### src/rtl/alu_chk_sat_counter.sv
// Saturating up-counter; a clear and an increment in the same cycle yields 1.
module alu_chk_sat_counter #(
  parameter int unsigned W = 16
) (
  input  logic         clk,
  input  logic         reset_n,
  input  logic         inc,
  input  logic         clr,
  output logic [W-1:0] count
);

  always_ff @(posedge clk or negedge reset_n) begin
    if (!reset_n) begin
      count <= '0;
    end else if (clr) begin
      count <= inc ? W'(1) : '0;
    end else if (inc && (count != '1)) begin
      count <= count + W'(1);
    end
  end

endmodule

### config.mk
export PLATFORM = asap7
export DESIGN_NAME = alu_chk_sat_counter
export DESIGN_NICKNAME = d
export VERILOG_FILES = /design/src/rtl/alu_chk_sat_counter.sv
export SDC_FILE = /design/constraint.sdc
export NUM_CORES = 1
export LEC_CHECK = 0
export ABC_AREA = 1
export BUFFER_PORTS_ARGS = -buffer_cell BUFx3_ASAP7_75t_R
export CORE_MARGIN = 1.2
export CORE_UTILIZATION = 45
export CORNER = TC
export DETAILED_ROUTE_END_ITERATION = 12
export PLACE_DENSITY = 0.77
export SYNTH_ARGS = -nofsm -noshare
export SYNTH_HDL_FRONTEND = slang
export SYNTH_SLANG_ARGS = --single-unit
### constraint.sdc
# times in ps, capacitances in fF
create_clock -name clk -period 690 [get_ports clk]
set_input_delay 103.5 -clock clk [delete_from_list [all_inputs] [get_ports clk]]
set_output_delay 103.5 -clock clk [all_outputs]
set_load 5 [all_outputs]
==> results of run 1 <==
[metrics by stage]
| stage | hold slack (ps) | power [mW] |
|---|---|---|
| detailed placement | 64.1 | 0.0470 |
| floorplan | 59.8 | 0.0420 |
| global placement | 62.3 | 0.0468 |
| finish | 53.4 | 0.0650 |
| CTS | 53.8 | 0.0651 |
| global route | 52.5 | 0.0674 |
[power by group]
part           switching, mW  internal [mW]  total (mW)
logic                 0.0140        0.00775      0.0218
clock network        0.00919        0.00933      0.0185
registers            0.00338         0.0213      0.0247
[synthesized netlist by cell type]
| cell type | count |
|---|---|
| AND2x2 | 5 |
| AND3x1 | 3 |
| AO21x1 | 5 |
| AOI21x1 | 16 |
| BUFx12f | 1 |
| BUFx2 | 2 |
| BUFx6f | 1 |
| DFFASRHQNx1 | 16 |
| INVx1 | 21 |
| INVx2 | 1 |
| INVx4 | 1 |
| NAND2x1 | 23 |
| NAND2x2 | 2 |
| NAND3x1 | 3 |
| NOR2x1 | 21 |
| NOR2x2 | 4 |
| NOR3x1 | 7 |
| OA21x2 | 1 |
| OAI21x1 | 8 |
| OR2x2 | 1 |
| OR3x1 | 2 |
| TIEHIx1 | 1 |
| XOR2x2 | 4 |
[layout make-up]
type,count,area (sq um)
tie,16,0.700
sequential,16,6.07
fill,208,17.3
timing repair buffer,20,1.81
tap,46,1.34
multi-input combinational,105,11.3
clock buffer,4,0.394
inverter,23,1.06
[worst paths after layout]
| check | start | end | cells after the start |
|---|---|---|---|
| hold / removal | reset_n | count[14] | 1 |
| setup / recovery | count[0] | count[10] | 8 |
| max in group asynchronous | reset_n | count[5] | 1 |
| min in group clk | count[2] | count[2] | 1 |
| setup reg to reg | count[0] | count[10] | 8 |
| hold reg to reg | count[2] | count[2] | 1 |
[metal layers]
layer,global-route usage,wire length [um]
M4,0.0158,21
M2,0.121,135
M6,0,0
M5,0.0153,11
M7,0,0
M3,0.122,174
[kinds of logic (layout without fill, tap and decap cells)]
logic type,Yosys count,after routing
and+or+nand+nor,71,71
DFF,16,16
AOI/OAI and AO/OA,30,30
xor gates and xnor gates,4,4
other,1,16
buffers and inverters,27,47
==> summary.txt, run 1 <==
Crit-path max cell delay: 83 ps
Final worst slack: 338 ps
Unrepaired setup endpoints after global routing: no
Fin area: 22.6 sq um
Via count: 1299
CTS tree: built
Lkg Pwr: 14.9 nW
Die W: 8.90 um
Distinct cells, synth: 23
Cells after Synth: 149
Xor/xnor share of the synthesized area: 0.0338
Synth top area share: 0.319
Detailed placer's ending HPWL: 265 um
Max Root-Sink Buffers: 2
Status: finished, final reports clean
First-pass GRT wire length: 590 um
Reg-to-reg setup timing slack: 338 ps
Setup slack at placement: 315 ps
Area delta synth->final: 19.2%
# diodes: 0
Dominant cell type by area after synthesis: DFFASRHQNx1
Commonest non-fill, non-tap cell in the layout: NAND2x1
Critical Path End Type: register
Compound-cell area share of the yosys netlist: 0.176
Post-CTS resize count: 0
Setup TNS: 0 ps
Core area: 39.9 sq um
IO Count: 20
Largest register FFs: 16
Relative slew slack: 0.662
Height of the die: 8.90 um
WL final: 343 um
GR Overflow Total: 0
Largest net degree at the start of global routing: 22
Inst Count DP: 225
# setup viols final: 0
DRT iter0 DRCs: 36
Port Buffers: 19
CP Launch Type: register
Most frequent cells in the layout: NAND2x1 (23), INVx1 (21), NOR2x1 (21)
WP buf/inv: 2
Sequential area share after synthesis: 0.319
Cell Chain, Critical Path: NOR2x2, NAND2x2, NOR2x2, AOI21x1, BUFx6f, INVx4, NAND2x2, AOI21x1
Pre-antenna DRT Iters: 3
Crit path max-delay family: simple AND/OR/NAND/NOR gates
Measured slew at the worst slew-check pin: 108 ps
Slowest library cell on the worst path: DFFASRHQNx1
DRC: 0
Area contributors post-synth: DFFASRHQNx1 (32%), NAND2x1 (11%), AOI21x1 (9.8%), NOR2x1 (9.7%), NOR3x1 (5.9%)
Final Util: 0.567
Worst clock skew: 3.74 ps
Simple-gate share of the synthesized area: 0.384
Yosys reg bits: 16
Die Area: 79.2 sq um
F_max: 2.84 GHz
Largest Register: count
Via/cell ratio: 5.65
Row count: 23
Largest registers: count (16)
Vias in the first global route: 1321
Share of cells above drive strength 1: 0.234
Initial core utilization: 0.476
H-tree depth: 1
Largest family of logic cells by synthesized area: simple AND/OR/NAND/NOR gates
Root buffer cell: BUFx2
Critical path arrival: 391 ps
Critical path type: reg2reg
Post-DRT Antenna Nets: 0
Inserted Clock Buffers: 3
Max Slew Vio Count: 0
Worst IR Drop VDD: 1000 uV
Syn Area/Cell: 0.128 sq um
Postcts setup bufs: 0
Mapped Area: 19.0 sq um
Clock Latency Late Sink: 45 ps
Max cap viols: 0
Crit path time final: 352 ps
Overall Global Routing Usage: 0.0567
Clk pin slew, worst setup/hold paths: 31 ps
Final period util: 0.511
Hold Crit Class: in2async
CTS sink cnt: 16
Pwr Density: 2870 nW/um^2
Cts-stage hold buffer count: 0
Post-placement cell area: 22.1 sq um
Routed WL per cell: 1.49 um
Syn. warnings: 1
Hold Fails Final Rpt: 0
Critical Path RT: 728 ps
Crit Path Max Fanout: 11
Adder-cell share of the synthesized area: 0
Final cell count without fillers: 230
Nets@finish: 189
RD Place Congestion: 0.480
No activity file was read; power rests on OpenSTA's default activity.
==> run 2: changes to the inputs <==
--- a/config.mk
+++ b/config.mk
@@ -11,7 +11,7 @@
 export CORE_UTILIZATION = 45
 export CORNER = TC
 export DETAILED_ROUTE_END_ITERATION = 12
-export PLACE_DENSITY = 0.77
+export PLACE_DENSITY = 0.8
 export SYNTH_ARGS = -nofsm -noshare
 export SYNTH_HDL_FRONTEND = slang
 export SYNTH_SLANG_ARGS = --single-unit
==> constraint.sdc (replaced) <==
# times in ps, capacitances in fF
create_clock -name clk -period 300 [get_ports clk]
set_input_delay 45 -clock clk [delete_from_list [all_inputs] [get_ports clk]]
set_output_delay 45 -clock clk [all_outputs]
set_load 5 [all_outputs]
==> run 2 against run 1 <==
Compared with the run above: global-route usage grew 0.48 points; hold slack got worse by 44 ps; first-iteration DRC count is 5.6% lower; sequential power grew 130%; utilization grew 1.1 points; critical path depth decreased by 1; clock power is 130% higher; clock skew down 0.11 ps; critical endpoint is now count[11].
==> summary.txt, run 2 (synthesized netlist as in run 1, its figures left out) <==
Status: finished, final reports clean
Switching Fraction: 0.408 (-0.000716)
Critical path type: reg2reg
Hold Crit Class: in2async
Max Slew Vio Count: 0 (unchanged)
Critical Path RT: 339 ps (-389 ps)
Largest registers: count (16)
Height of the die: 8.90 um (unchanged)
Row count: 23 (unchanged)
Via count: 1320 (+1.6%)
Power share of the clock group: 0.282 (-0.003)
Share of cells above drive strength 1: 0.258 (+0.0242)
Final worst slack: 20.4 ps (-317 ps)
Die W: 8.90 um (unchanged)
Wl on M2: 138 um (+2.2%)
Crit Path Max Fanout: 11 (unchanged)
Most frequent cells in the layout: BUFx3 (25), NAND2x1 (23), INVx1 (21), NOR2x1 (21)
Measured slew at the worst slew-check pin: 74.4 ps (-33.8 ps)
Root buffer cell: BUFx2
Post-DRT Antenna Nets: 0 (unchanged)
DRC: 0 (unchanged)
Area delta synth->final: 21.6%
Initial core utilization: 0.476 (unchanged)
# diodes: 0 (unchanged)
Max cap viols: 0 (unchanged)
Tot Pwr: 0.152 mW (+130%)
Port Buffers: 19 (unchanged)
Final period util: 0.932 (+0.421)
Inserted Clock Buffers: 3 (unchanged)
Nets@finish: 195 (+3.2%)
CTS tree: built
Final hold slack: 9.28 ps (-44.1 ps)
Core area: 39.9 sq um (unchanged)
Max Root-Sink Buffers: 2 (unchanged)
Largest net degree at the start of global routing: 17 (-23%)
WP buf/inv: 1 (-1)
Top sig layer: M5
R2R cell count: 7 (-1)
DRT iter0 DRCs: 34 (-5.6%)
Combinational Power Share: 0.346 (+0.011)
Reg2reg start: count[6]
IO Count: 20 (unchanged)
Largest Register: count
Sequential power share: 0.372 (-0.008)
F_max: 3.58 GHz (+26%)
Most Frequent Cell on Critical Path: AOI21x1
Overall Global Routing Usage: 0.0615 (+0.00478)
Clock Latency Late Sink: 45 ps (about the same)
Routed wl M3: 195 um (+12%)
Relative slew slack: 0.768 (+0.106)
Psw: 0.0619 mW (+130%)
Pwr Density: 6560 nW/um^2 (+130%)
Vias in the first global route: 1345 (+1.8%)
Crit. path cell count: 7 (-1)
Reg-to-reg setup timing slack: 20 ps (-317 ps)
Commonest non-fill, non-tap cell in the layout: BUFx3
CTS sink cnt: 16 (unchanged)
Routed WL per cell: 1.53 um (+2.3%)
Via/cell ratio: 5.59 (-0.97%)
P_int: 0.0896 mW (+130%)
Worst clock skew: 3.63 ps (-0.107 ps)
Final cell count without fillers: 236 (+2.6%)
Hold Fails Final Rpt: 0 (unchanged)
Detailed placer's ending HPWL: 289 um (+8.8%)
Clk pin slew, worst setup/hold paths: 30 ps (about the same)
Terminus of the critical flop-to-flop path: count[11]
Largest register FFs: 16 (unchanged)
H-tree depth: 1 (unchanged)
Inst Count DP: 231 (+2.7%)
GR Overflow Total: 0 (unchanged)
Die Area: 79.2 sq um (unchanged)
Unrepaired setup endpoints after global routing: no
# setup viols final: 0 (unchanged)
WL final: 360 um (+5.0%)
Setup TNS: 0 ps (unchanged)
Pre-antenna DRT Iters: 2 (-1)
CP Launch Type: register
Crit path time final: 280 ps (-72.9 ps)
Postcts setup bufs: 0 (unchanged)
Critical Path End Type: register
Cell Chain, Critical Path: NOR2x1, NAND2x1, NOR2x2, AOI21x1, INVx4, NAND2x2, AOI21x1
First-pass GRT wire length: 625 um (+5.9%)
Crit-path max cell delay: 79 ps (-5 ps)
Critical path arrival: 318 ps (-72 ps)
Setup slack at placement: 22.2 ps (-293 ps)
Worst IR Drop VDD: 2080 uV (+110%)
Crit path max-delay family: simple AND/OR/NAND/NOR gates
RD Place Congestion: 0.483 (+0.73%)
M4 WL: 19 um (-9.5%)
Lkg Pwr: 15.5 nW (+3.9%)
Slowest library cell on the worst path: DFFASRHQNx1
[run 2: changes by cell type in the layout (fill, tap and decap cells not counted), sizes merged]
cell,previous run,this run
BUF,24,30
[run 2: area by class of cell]
class	count	area [sq um]
Fill cell	223	16.8
Sequential cell	16	6.07
Clock buffer	4	0.394
Tie cell	16	0.700
Multi-Input combinational cell	105	11.3
Inverter	23	1.06
Tap cell	46	1.34
Timing Repair Buffer	26	2.26
[run 2: worst max-delay path by stage]
stage              from        end  slack [ps]
6_report       count[6]  count[11]          20
3_5_place_dp   count[6]  count[11]          22
3_3_place_gp   count[6]   count[6]          28
2_1_floorplan  count[0]  count[10]           3
4_1_cts        count[6]  count[13]          22
5_1_grt        count[1]   count[6]           9
[run 2: routing by layer]
layer | GRT usage | vias to the layer above
M2 | 0.130 | 725
M7 | 0 | -
M4 | 0.0173 | 14
M6 | 0 | 0
M5 | 0.0126 | 0
M1 | - | 529
M3 | 0.136 | 52
[run 2: per-stage QoR]
stage	utilization	cell area, sq um
after global placement	0.567	22.6
final	0.579	23.1
after floorplan	-	19.7
after CTS	0.579	23.1
after detailed placement	0.567	22.6
after global routing	0.579	23.1
[run 2: timing repair]
item	4_1_cts	5_1_grt
hold endpoints to repair	16	0
resized for setup	0	0
hold buffers	1	0
[run 2: power groups by stage]
stage / combinational (mW) / clock [mW] / sequential [mW]
after floorplan: 0.0393 / 0 / 0.0573
after global placement: 0.0520 / 0 / 0.0577
after detailed placement: 0.0524 / 0 / 0.0580
after CTS: 0.0527 / 0.0434 / 0.0566
after global routing: 0.0550 / 0.0456 / 0.0569
final: 0.0524 / 0.0427 / 0.0564
==> run 3: changes to the inputs <==
--- a/config.mk
+++ b/config.mk
@@ -6,12 +6,13 @@
 export NUM_CORES = 1
 export LEC_CHECK = 0
 export ABC_AREA = 1
-export BUFFER_PORTS_ARGS = -buffer_cell BUFx3_ASAP7_75t_R
 export CORE_MARGIN = 1.2
 export CORE_UTILIZATION = 45
 export CORNER = TC
 export DETAILED_ROUTE_END_ITERATION = 12
-export PLACE_DENSITY = 0.8
+export DONT_BUFFER_PORTS = 1
+export PLACE_DENSITY = 0.75
+export SETUP_SLACK_MARGIN = 30.0
 export SYNTH_ARGS = -nofsm -noshare
 export SYNTH_HDL_FRONTEND = slang
 export SYNTH_SLANG_ARGS = --single-unit
==> run 3 against run 2 <==
Compared with the run above: utilization down 1.2 points; total power down 11%; sequential share of layout area up 0.54 points; critical path depth unchanged; combinational power down 4.0%; clock skew down 0.64 ps; flip-flop and latch count unchanged; via count down 1.4%; fmax up 8.0%; register-to-register slack better by 21 ps; count of clock-buffer cells in the layout down 1.
==> summary.txt, run 3 (synthesized netlist as in run 1, its figures left out) <==
Largest registers: count (16)
Via count: 1302 (-1.4%)
GR Overflow Total: 0 (unchanged)
Routed wl M3: 185 um (-5.1%)
Hold Fails Final Rpt: 0 (unchanged)
Pwr Density: 5940 nW/um^2 (-9.5%)
Via/cell ratio: 5.66 (+1.2%)
Nets@finish: 190 (-2.6%)
Root buffer cell: BUFx2
Crit Path Max Fanout: 5 (-6)
F_max: 3.86 GHz (+8.0%)
Critical path arrival: 288 ps (-30 ps)
Row count: 23 (unchanged)
Critical Path End Type: register
Clk pin slew, worst setup/hold paths: 28 ps (-3 ps)
Max Slew Vio Count: 0 (unchanged)
IO Count: 20 (unchanged)
Unrepaired setup endpoints after global routing: no
Wl on M2: 133 um (-3.6%)
Status: finished, final reports clean
Relative slew slack: 0.745 (-0.0223)
Critical Path RT: 329 ps (-10 ps)
Post-DRT Antenna Nets: 0 (unchanged)
Detailed placer's ending HPWL: 287 um (-0.73%)
Final Util: 0.567 (-0.0117)
# setup viols final: 0 (unchanged)
Largest Register: count
Area delta synth->final: 19.1%
RD Place Congestion: 0.476 (-1.5%)
Worst clock skew: 2.99 ps (-0.638 ps)
Slowest library cell on the worst path: DFFASRHQNx1
Measured slew at the worst slew-check pin: 81.5 ps (+7.13 ps)
Initial core utilization: 0.476 (unchanged)
Overall Global Routing Usage: 0.0609 (-0.000628)
Die W: 8.90 um (unchanged)
Pre-antenna DRT Iters: 2 (unchanged)
CP Launch Type: register
Hold Crit Class: in2reg
Worst IR Drop VDD: 1570 uV (-25%)
CTS sink cnt: 16 (unchanged)
Final hold slack: 3.04 ps (-6.24 ps)
Crit path max-delay family: simple AND/OR/NAND/NOR gates
Most frequent cells in the layout: NAND2x1 (22), INVx1 (21), NOR2x1 (21)
Port Buffers: 0 (-19)
Routed WL per cell: 1.61 um (+5.7%)
First-pass GRT wire length: 603 um (-3.5%)
Height of the die: 8.90 um (unchanged)
Largest net degree at the start of global routing: 22 (+5)
DRT iter0 DRCs: 7 (-79%)
Commonest non-fill, non-tap cell in the layout: NAND2x1
Core area: 39.9 sq um (unchanged)
Setup TNS: 0 ps (unchanged)
Cell Chain, Critical Path: NOR2x2, NAND2x2, NOR2x2, AOI21x1, BUFx3, NOR3x1, AOI21x1
Vias in the first global route: 1297 (-3.6%)
H-tree depth: 1 (unchanged)
Max Root-Sink Buffers: 2 (unchanged)
Critical path type: reg2reg
Final period util: 0.863 (-0.0690)
Lkg Pwr: 14.8 nW (-4.0%)
Largest register FFs: 16 (unchanged)
Max cap viols: 0 (unchanged)
Clock Latency Late Sink: 44 ps (about the same)
WL final: 371 um (+3.1%)
Inserted Clock Buffers: 3 (unchanged)
M4 WL: 38 um (+100%)
Crit path time final: 259 ps (-20.7 ps)
# diodes: 0 (unchanged)
Crit-path max cell delay: 73 ps (-6 ps)
Die Area: 79.2 sq um (unchanged)
Share of cells above drive strength 1: 0.239 (-0.0188)
WP buf/inv: 1 (unchanged)
DRC: 0 (unchanged)
CTS tree: built
## run 3: metrics by stage
stage                     std cells  cell area (sq um)  setup WS, ps  power (mW)
after floorplan                 164               19.7          6.57      0.0967
after global placement          217               21.4          26.2       0.101
after detailed placement        217               21.4          19.5       0.101
after CTS                       226               22.2          31.6       0.135
after global routing            230               22.6          31.0       0.140
final                           230               22.6          41.1       0.134
## run 3: final timing paths
check                           slack (ps)     start        end  cells after the start
worst max-delay path                    41  count[0]  count[10]                      7
worst min-delay path                     3       clr   count[1]                      2
worst max register to register          41  count[0]  count[10]                      7
worst min register to register          75  count[2]   count[2]                      2
max in group asynchronous              273   reset_n   count[5]                      1
min in group asynchronous                4   reset_n  count[10]                      1
## run 3: power by group
group          switching (mW)  internal, mW
combinational          0.0332        0.0171
clock                  0.0194        0.0104
sequential            0.00504        0.0491
## run 3: repair_timing
action,4_1_cts,5_1_grt
setup buffers,3,3
hold buffers,2,1
endpoints found under the hold margin,17,1
endpoints found under the setup margin,14,14
cloned,1,0
pin swaps,2,2
gates resized for setup,1,2
## run 3: worst register-to-register path, stage delays in order, from the launching register on
cell         delay [ps]
DFFASRHQNx1          73
NOR2x2               23
NAND2x2              25
NOR2x2               22
AOI21x1              33
BUFx3                35
NOR3x1               17
AOI21x1              16
## run 3: final cells by class
type	count	area, sq um
Clock buffer	3	0.219
Fill cell	232	17.3
Inverter	23	1.06
Multi-Input combinational cell	106	11.5
Sequential cell	16	6.07
Tap cell	46	1.34
Tie cell	16	0.700
Timing Repair Buffer	20	1.76
## run 3: metal layers
metal | vias up | track usage | part of all wire
M1 | 519 | - | -
M2 | 704 | 0.122 | 0.36
M3 | 66 | 0.127 | 0.50
M4 | 13 | 0.0247 | 0.10
M5 | 0 | 0.0219 | 0.035
M6 | 0 | 0 | 0
M7 | - | 0 | 0
